<file path="config.mk">
export PLATFORM = asap7
export DESIGN_NAME = lockin_photon_counter
export DESIGN_NICKNAME = d
export VERILOG_FILES = /design/src/rtl/lockin_pkg.sv /design/src/rtl/pmt_edge_detect.sv /design/src/rtl/lockin_photon_counter.sv
export SDC_FILE = /design/constraint.sdc
export NUM_CORES = 2
export LEC_CHECK = 0
export ABC_AREA = 1
export BUFFER_PORTS_ARGS = -buffer_cell BUFx2_ASAP7_75t_R
export CAP_MARGIN = 20
export CORE_MARGIN = 0.75
export CORE_UTILIZATION = 57
export CORNER = BC
export DETAILED_ROUTE_END_ITERATION = 12
export GPL_ROUTABILITY_DRIVEN = 0
export PLACE_DENSITY = 0.9
export SKIP_CTS_REPAIR_TIMING = 1
export SLEW_MARGIN = 0
export SYNTH_ARGS = -nofsm -noshare
export SYNTH_HDL_FRONTEND = slang
export SYNTH_SLANG_ARGS = --single-unit
</file>
<file path="constraint.sdc">
# times in ps, capacitances in fF
create_clock -name clock_50_mhz -period 1425 [get_ports clock_50_mhz]
set_input_delay 71.25 -clock clock_50_mhz [delete_from_list [all_inputs] [get_ports clock_50_mhz]]
set_output_delay 71.25 -clock clock_50_mhz [all_outputs]
set_load 3 [all_outputs]
</file>
<file path="src/rtl/lockin_pkg.sv">
// Shared constants and saturating count helpers for the lock-in photon counter.
package lockin_pkg;

  localparam int unsigned CNT_W        = 32;
  localparam int unsigned TMR_W        = 32;
  localparam int unsigned MIN_PERIOD   = 2;
  localparam int unsigned MIN_INT_TIME = 1;
  localparam int unsigned SAT_W        = 64;

  // +1 on a signed value of width w (<= SAT_W), clamped at the positive limit.
  function automatic logic signed [SAT_W-1:0] sat_inc(input logic signed [SAT_W-1:0] v,
                                                      input int unsigned w);
    logic signed [SAT_W-1:0] max_v;
    max_v = (64'sd1 <<< (w - 32'd1)) - 64'sd1;
    return (v >= max_v) ? max_v : v + 64'sd1;
  endfunction

  // -1 on a signed value of width w (<= SAT_W), clamped at the negative limit.
  function automatic logic signed [SAT_W-1:0] sat_dec(input logic signed [SAT_W-1:0] v,
                                                      input int unsigned w);
    logic signed [SAT_W-1:0] min_v;
    min_v = -(64'sd1 <<< (w - 32'd1));
    return (v <= min_v) ? min_v : v - 64'sd1;
  endfunction

endpackage

</file>
<file path="src/rtl/pmt_edge_detect.sv">
// Synchronises one asynchronous PMT input and flags each rising edge for one cycle.
module pmt_edge_detect #(
  parameter int unsigned SYNC_STAGES = 2
) (
  input  logic clock_50_mhz,
  input  logic reset,
  input  logic pmt_in,
  output logic edge_pulse
);

  logic [SYNC_STAGES-1:0] sync_q;
  logic                   last_q;

  // Synchroniser chain plus one delayed copy for edge detection.
  always_ff @(posedge clock_50_mhz or posedge reset) begin
    if (reset) begin
      sync_q <= '0;
      last_q <= 1'b0;
    end else begin
      sync_q <= {sync_q[SYNC_STAGES-2:0], pmt_in};
      last_q <= sync_q[SYNC_STAGES-1];
    end
  end

  // Combinational so the count lands one cycle after the synchroniser output rises.
  assign edge_pulse = sync_q[SYNC_STAGES-1] & ~last_q;

endmodule

</file>
<file path="src/rtl/lockin_photon_counter.sv">
// Multi-channel lock-in photon counter: drives the light source, counts PMT edges
// up while lit and down while dark, and hands out per-window snapshots.
module lockin_photon_counter #(
  parameter int unsigned N_CH         = 4,
  parameter int unsigned CNT_W        = lockin_pkg::CNT_W,
  parameter int unsigned TMR_W        = lockin_pkg::TMR_W,
  parameter int unsigned BLANK_CYCLES = 8,
  parameter int unsigned SYNC_STAGES  = 2
) (
  input  logic                  clock_50_mhz,
  input  logic                  reset,
  input  logic                  enable,
  input  logic [N_CH-1:0]       pmt_in,
  input  logic [TMR_W-1:0]      light_modulation_period,
  input  logic [TMR_W-1:0]      integration_time,
  output logic                  light_source_pin,
  output logic [N_CH*CNT_W-1:0] result_data,
  output logic                  result_valid,
  input  logic                  result_ready,
  output logic                  result_overrun,
  output logic [N_CH-1:0]       pulse_out_pin
);
  import lockin_pkg::*;

  localparam int unsigned BLANK_W = (BLANK_CYCLES > 0) ? $clog2(BLANK_CYCLES + 1) : 1;

  logic [TMR_W-1:0]   mod_timer_q, mod_timer_d;
  logic [TMR_W-1:0]   per_q, per_d;
  logic [TMR_W-1:0]   int_timer_q, int_timer_d;
  logic [TMR_W-1:0]   int_len_q, int_len_d;
  logic               light_q, light_d;
  logic [BLANK_W-1:0] blank_q, blank_d;
  logic               valid_q, valid_d;
  logic               overrun_q, overrun_d;

  logic               toggle_c, snap_c, xfer_c, count_en_c;
  logic [TMR_W-1:0]   per_in_c, int_in_c;
  logic [N_CH-1:0]    edge_c;

  // Clamp the programmed half-period and window length to their minimums.
  assign per_in_c = (light_modulation_period < TMR_W'(MIN_PERIOD)) ?
                    TMR_W'(MIN_PERIOD) : light_modulation_period;
  assign int_in_c = (integration_time < TMR_W'(MIN_INT_TIME)) ?
                    TMR_W'(MIN_INT_TIME) : integration_time;

  // Modulation, blanking and integration timers; idle while enable is low.
  always_comb begin
    mod_timer_d = mod_timer_q;
    per_d       = per_q;
    int_timer_d = int_timer_q;
    int_len_d   = int_len_q;
    light_d     = light_q;
    blank_d     = blank_q;
    toggle_c    = 1'b0;
    snap_c      = 1'b0;
    if (!enable) begin
      mod_timer_d = '0;
      int_timer_d = '0;
      light_d     = 1'b0;
      blank_d     = '0;
      per_d       = per_in_c;
      int_len_d   = int_in_c;
    end else begin
      toggle_c = (mod_timer_q == per_q - TMR_W'(1));
      snap_c   = (int_timer_q == int_len_q - TMR_W'(1));
      if (blank_q != '0) blank_d = blank_q - BLANK_W'(1);
      if (toggle_c) begin
        mod_timer_d = '0;
        light_d     = ~light_q;
        per_d       = per_in_c;
        blank_d     = BLANK_W'(BLANK_CYCLES);
      end else begin
        mod_timer_d = mod_timer_q + TMR_W'(1);
      end
      if (snap_c) begin
        int_timer_d = '0;
        int_len_d   = int_in_c;
      end else begin
        int_timer_d = int_timer_q + TMR_W'(1);
      end
    end
  end

  assign count_en_c = enable & (blank_q == '0);
  assign xfer_c     = valid_q & result_ready;

  // Result handshake: a snapshot wins over a same-cycle transfer; overrun is sticky.
  always_comb begin
    valid_d   = valid_q;
    overrun_d = overrun_q;
    if (xfer_c) begin
      valid_d   = 1'b0;
      overrun_d = 1'b0;
    end
    if (snap_c) begin
      valid_d = 1'b1;
      if (valid_q && !xfer_c) overrun_d = 1'b1;
    end
  end

  // Shared timer and handshake state.
  always_ff @(posedge clock_50_mhz or posedge reset) begin
    if (reset) begin
      mod_timer_q <= '0;
      per_q       <= TMR_W'(2);
      int_timer_q <= '0;
      int_len_q   <= TMR_W'(2);
      light_q     <= 1'b0;
      blank_q     <= '0;
      valid_q     <= 1'b0;
      overrun_q   <= 1'b0;
    end else begin
      mod_timer_q <= mod_timer_d;
      per_q       <= per_d;
      int_timer_q <= int_timer_d;
      int_len_q   <= int_len_d;
      light_q     <= light_d;
      blank_q     <= blank_d;
      valid_q     <= valid_d;
      overrun_q   <= overrun_d;
    end
  end

  assign light_source_pin = light_q;
  assign result_valid     = valid_q;
  assign result_overrun   = overrun_q;

  for (genvar ch = 0; ch < N_CH; ch++) begin : g_ch
    logic signed [CNT_W-1:0] cnt_q, cnt_d, cnt_upd_c;
    logic signed [CNT_W-1:0] data_q, data_d;
    logic [CNT_W-1:0]        drain_q, drain_d;
    logic                    pulse_q;

    pmt_edge_detect #(
      .SYNC_STAGES(SYNC_STAGES)
    ) u_edge (
      .clock_50_mhz(clock_50_mhz),
      .reset       (reset),
      .pmt_in      (pmt_in[ch]),
      .edge_pulse  (edge_c[ch])
    );

    // Count including this cycle's edge; feeds both the counter and the snapshot.
    always_comb begin
      cnt_upd_c = cnt_q;
      if (edge_c[ch] && count_en_c) begin
        cnt_upd_c = light_q ? CNT_W'(sat_inc(64'(cnt_q), CNT_W))
                            : CNT_W'(sat_dec(64'(cnt_q), CNT_W));
      end
      cnt_d   = (snap_c || !enable) ? '0 : cnt_upd_c;
      data_d  = snap_c ? cnt_upd_c : data_q;
      drain_d = drain_q;
      if (!enable)              drain_d = '0;
      else if (snap_c)          drain_d = cnt_upd_c[CNT_W-1] ? '0 : $unsigned(cnt_upd_c);
      else if (drain_q != '0)   drain_d = drain_q - CNT_W'(1);
    end

    // Per-channel count, snapshot and pulse-length drain registers.
    always_ff @(posedge clock_50_mhz or posedge reset) begin
      if (reset) begin
        cnt_q   <= '0;
        data_q  <= '0;
        drain_q <= '0;
        pulse_q <= 1'b0;
      end else begin
        cnt_q   <= cnt_d;
        data_q  <= data_d;
        drain_q <= drain_d;
        pulse_q <= (drain_d != '0);
      end
    end

    assign result_data[ch*CNT_W +: CNT_W] = data_q;
    assign pulse_out_pin[ch]              = pulse_q;
  end

endmodule

</file>
Yosys cells after proc, flatten, opt, wreduce, memory -nomap -nowiden
Cells that the tools add are included.
Widths: inputs -> output; s select.
- bits in registers: 535
- bits of input ports: 72
- output and inout port bits: 135
- logic and storage cells: 151
- add/sub/neg operators: 17
- order comparisons: 10
- equal/unequal tests: 5
- mux-type cells: 57
- bitwise logic cells: 11
- reductions and logical operators: 19
- operators with widths (operator ; count):
    $mux 32 ; 42
    $reduce_bool 32->1 ; 8
    $sub 32x1->32 const B ; 6
    $add 32x2->32 const B ; 4
    $ge 32x32->1 const B ; 4
    $le 32x32->1 const B ; 4
    $sub 32x2->32 const B ; 4
    $mux 31 ; 4
    $add 32x1->32 const B ; 2
    $eq 32x32->1 ; 2
    $lt 32x1->1 const B ; 1
    $lt 32x2->1 const B ; 1
    $mux 4 ; 3
    $mux 1 ; 8
    $and 1x1->1 ; 6
    $logic_and 1x1->1 ; 5
    $not 1->1 ; 5
    $logic_not 4->1 ; 1
    $ne 2x1->1 const B ; 2
    $reduce_bool 4->1 ; 1
    $sub 4x1->4 const B ; 1
    $ne 3x1->1 const B ; 1
    $logic_not 1->1 ; 2
    $reduce_bool 2->1 ; 1
    $logic_or 1x1->1 ; 1

Longest topological paths before layout
- depth in word-level cells: 8
- depth in mapped cells: 22
- gate-level depth less buffers: 21

Cells and area by module
A second synthesis with hierarchy kept.
- cells, all modules: 5014
- area, all modules: 617.507 um2
- modules (own cells, without submodules) (module ; times used ; cells each ; area each (um2) ; seq. area each (um2)):
    lockin_photon_counter ; 1 ; 4978 ; 611.383 ; 198.259
    pmt_edge_detect ; 4 ; 9 ; 1.531 ; 1.137

Least setup slack after synthesis
OpenSTA, ideal clock, no wires.
- path kind: register -> register
- start: register int_len_q[2]
- end: register g_ch[1].pulse_q
- setup time: 15.0 ps
- arrival: 379.4 ps
- data required time: 1410.0 ps
- setup slack: 1030.6 ps
- cell stages (with the launch flop): 22
- path buffers: 2
- path through: DFFASRHQNx1 NAND2x1 NOR2x2 NAND2x2 NOR2x2 NAND2x1 XOR2x2 NAND2x1 NOR2x1 INVx1 NOR2x1 NAND2x2 NOR2x2 BUFx6f BUFx6f AOI21x1 OAI21x1 NAND2x1 NOR2x1 NAND2x1 NOR2x1 NAND2x1
- longest elaborated chain between the ends: 6
- ends and longest elaborated chain (what ; line ; source):
    from (decl) ; lockin_photon_counter.sv:30 ; logic [TMR_W-1:0] int_len_q, int_len_d;
    from (signal assigned) ; lockin_photon_counter.sv:116 ; int_len_q <= int_len_d;
    $sub 32x1->32 ; lockin_photon_counter.sv:65 ; snap_c = (int_timer_q == int_len_q - TMR_W'(1));
    $eq 32x32->1 ; lockin_photon_counter.sv:65 ;
    $mux 1 ; lockin_photon_counter.sv:56 ; if (!enable) begin
    $mux 32 ; lockin_photon_counter.sv:154 ; else if (snap_c) drain_d = cnt_upd_c[CNT_W-1] ? '0 : $unsigned(cnt_upd_c);
    $mux 32 ; lockin_photon_counter.sv:153 ; if (!enable) drain_d = '0;
    $reduce_bool 32->1 ; lockin_photon_counter.sv:169 ; pulse_q <= (drain_d != '0);
    to (signal assigned) ; lockin_photon_counter.sv:169 ;
    to (decl) ; lockin_photon_counter.sv:132 ; logic pulse_q;
No other way between the ends.
A chain may end at the register's enable or synchronous reset.

Worst setup path after layout
- start: register int_len_q[0]
- end: register g_ch[1].pulse_q
Same word-level chain as after synthesis.

==> results.sh <==
export IMPL_layout_common_cells="NOR2x1 (762), INVx1 (712), NAND2x1 (684), DFFASRHQNx1 (535), TIEHIx1 (535)"
export IMPL_worst_ir_drop_vdd_mv=2.13
export IMPL_design_area_um2=663
export IMPL_p_comb_share_pct=54.8
export IMPL_start_kind="register"
export IMPL_path_cells="NAND2x2 -> NOR2x2 -> NAND2x2 -> NOR2x2 -> NAND2x1 -> NOR2x1 -> OAI21x1 -> NAND2x2 -> NAND3x2 -> NOR2x2 -> NAND2x2 -> NOR2x2 -> BUFx6f -> NOR2x1 -> OAI21x1 -> NAND2x1 -> NOR2x1 -> NAND2x1 -> NOR2x1 -> NAND2x1"
export IMPL_final_hold_violation_count=0
export IMPL_port_buffers=206
export IMPL_seq_area_frac_synth_pct=33.2
export IMPL_synth_async_sr_flop_share_pct=100
export IMPL_clockBufferDepth=3
export IMPL_grt_max_degree=135
export IMPL_skew_ps=11.4
export IMPL_crit_arrival_ps=729
export IMPL_setup_violations=0
export IMPL_hp_class="primary input to register"
export IMPL_grt_pass1_vias=40100
export IMPL_p_sw_uw=992
export IMPL_outcome="finished clean"
export IMPL_grt_pass1_wl_mm=20.3
export IMPL_fill_cells=5253
export IMPL_whs_ps=4.56
export IMPL_grtUsagem4_pct=2.33
export IMPL_rows=121
export IMPL_via_count=43700
export IMPL_synthFlopType="DFFASRHQNx1"
export IMPL_avgViaCountPerCell=7.39
export IMPL_drc=0
export IMPL_overflow=0
export IMPL_seq_power_share_pct=25.5
export IMPL_rsz0062_at_grt="no"
export IMPL_critPathKind="register to register"
export IMPL_swShare_pct=44.5
export IMPL_internal_power_uw=1240
export IMPL_layout_min_cycle_time_ps=665
export IMPL_area_delta_synth_final_pct=8.49
export IMPL_max_stage_delay_ps=102
export IMPL_ant_nets=0
export IMPL_drv_cap=0
export IMPL_synth_cells=4928
export IMPL_fin_tns_setup_ps=0
export IMPL_wl_mm=13.0
export IMPL_coreArea_mm2=0.00107
export IMPL_dr_pass1_iters=4
export IMPL_placed_area_um2=645
export IMPL_placed_cells=5787
export IMPL_ys_types=41
export IMPL_dr_first_iter_drc_count=947
export IMPL_ys_warn_count=1
export IMPL_htree_levels=1
export IMPL_crit_path_end_kind="register"
export IMPL_gr_max_usage_layer="M2"
export IMPL_pin_count=207
export IMPL_numCtsBuffers=30
export IMPL_grtUsageTotal_pct=13.0
export IMPL_post_drt_wl_per_cell_um=2.20
export IMPL_final_common_cell="NOR2x1"
export IMPL_worstMarginPinSlew_ps=264
export IMPL_crit_buf_inv=1
export IMPL_die_w_um=34.3
export IMPL_fmax_mhz=1500
export IMPL_dieArea_mm2=0.00117
export IMPL_crit_required_ps=1489
export IMPL_crit_family="simple AND/OR/NAND/NOR gates"
export IMPL_clock_latency_ps=83
export IMPL_finalMaxSlewViolations=0
export IMPL_cts_clk_slew_worst_paths_ps=15
export IMPL_tritoncts="done"
export IMPL_nets=5656
export IMPL_worst_path_max_fanout=79
export IMPL_synthesis_area_um2=611
export IMPL_use_m2_pct=30.2
export IMPL_clkPwrFrac_pct=19.7
export IMPL_die_h_um=34.3
export IMPL_dpl_hpwl_mm=9.67
export IMPL_max_slew_margin_rel_pct=17.6
export IMPL_cts_root_buf="BUFx8"
export IMPL_synth_seq_cells=535
export IMPL_crit_slowest_cell="NOR2x2"
export IMPL_fin_cells=5910
export IMPL_period_share_pct=46.7
export IMPL_initial_utilization_pct=57.2
export IMPL_syn_area_per_cell_um2=0.124
export IMPL_powerDensity_mw_per_mm2=3360
export IMPL_drive_above_1_share_pct=18.9
export IMPL_power_leakage_uw=0.368
export IMPL_num_antenna_cells=0
export IMPL_cts_sinks=535
export IMPL_gr_usage_m3_pct=28.7
-- registers in the layout, indices dropped and copies added, names as in the netlist --
name / cells
g_ch.data_q: 128
int_len_q: 32
result_valid: 1
g_ch.pulse_q: 4
per_q: 32
g_ch.u_edge.sync_q: 8
mod_timer_q: 32
g_ch.u_edge.last_q: 4
light_source_pin: 1
g_ch.drain_q: 128
g_ch.cnt_q: 128
result_overrun: 1
blank_q: 4
int_timer_q: 32
-- cell usage after synthesis, types with 9 or more instances --
cell | instances | area (um2)
NOR2x1 | 762 | 66.7
INVx1 | 715 | 31.3
NAND2x1 | 684 | 59.8
DFFASRHQNx1 | 535 | 203
AOI21x1 | 310 | 36.2
AO21x1 | 258 | 22.6
XOR2x2 | 249 | 39.9
AND3x1 | 209 | 18.3
OAI21x1 | 201 | 23.4
AND2x2 | 197 | 17.2
BUFx2 | 170 | 12.4
OA21x2 | 161 | 16.4
NAND3x1 | 86 | 13.8
AND4x1 | 66 | 6.74
NOR3x1 | 49 | 7.86
OR4x1 | 44 | 4.49
XNOR2x2 | 39 | 6.25
OAI22x1 | 28 | 4.08
BUFx3 | 22 | 1.92
AOI22x1 | 20 | 2.92
NOR2x2 | 14 | 2.04
AO22x1 | 12 | 1.57
OR2x2 | 12 | 1.05
BUFx6f | 11 | 1.60
NAND2x2 | 9 | 1.31
OR5x1 | 9 | 1.05
-- final cells by class --
| type | instances | area, um2 | share of cell area, % |
|---|---|---|---|
| tap | 303 | 8.84 | 1.33 |
| tie | 535 | 23.4 | 3.53 |
| inverter | 719 | 31.6 | 4.77 |
| clock buffer | 39 | 10.8 | 1.63 |
| multi-input combinational | 3461 | 360 | 54.3 |
| timing repair buffer | 302 | 23.3 | 3.51 |
| sequential | 535 | 203 | 30.6 |
| clock inverter | 16 | 2.51 | 0.378 |
-- per-layer routing --
layer / wire length, um / vias to the layer above / part of all wire [%]
M2: 4280 / 24000 / 33
M1: - / 16400 / -
M5: 242 / 4 / 1.9
M7: 2 / - / 0.015
M3: 6830 / 3109 / 52
M4: 1660 / 247 / 13
M6: 0 / 2 / 0
-- metrics by stage --
stage | power (uW) | setup WS, ps | utilization (%)
floorplan | 1680 | 658 | -
global placement | 1770 | 799 | 60.3
detailed placement | 1780 | 792 | 60.3
CTS | 2220 | 777 | 61.6
global route | 2300 | 743 | 62.0
finish | 2230 | 760 | 62.0
-- worst register-to-register path, stage by stage (launching register included) --
cell         delay, ps
DFFASRHQNx1         65
NAND2x2             31
NOR2x2              33
NAND2x2             28
NOR2x2              30
NAND2x1             28
NOR2x1              15
OAI21x1             19
NAND2x2             12
NAND3x2             15
NOR2x2              15
NAND2x2             50
NOR2x2             106
BUFx6f              58
NOR2x1              71
OAI21x1             13
NAND2x1             15
NOR2x1               9
NAND2x1             12
NOR2x1              10
NAND2x1             10
-- logic make-up after synthesis --
kind of cell	Yosys count	synth area share, %
AO/OA/AOI/OAI	1019	18.2
XOR/XNOR	288	7.56
buffers and inverters	931	7.95
flip-flops	535	33.2
other	1	0.00715
AND/OR/NAND/NOR	2154	33.1
-- power groups by stage --
stage | clock network (uW) | registers, uW | logic [uW]
2_1_floorplan | 0 | 570 | 1110
3_3_place_gp | 0 | 577 | 1190
3_5_place_dp | 0 | 579 | 1210
4_1_cts | 442 | 570 | 1210
5_1_grt | 458 | 574 | 1270
6_report | 440 | 570 | 1220
-- final timing paths --
check | end | slack (ps) | depth (start not counted) | startpoint
max | g_ch[1].pulse_q | 760 | 20 | int_len_q[0]
min | result_valid | 5 | 3 | result_ready
max reg2reg | g_ch[1].pulse_q | 760 | 20 | int_len_q[0]
min reg2reg | g_ch[2].u_edge.sync_q[1] | 30 | 1 | g_ch[2].u_edge.sync_q[0]
max in group asynchronous | g_ch[0].data_q[4] | 1117 | 4 | reset
min in group asynchronous | per_q[30] | 9 | 2 | reset
Note: power is estimated with default switching activity, not from simulation.
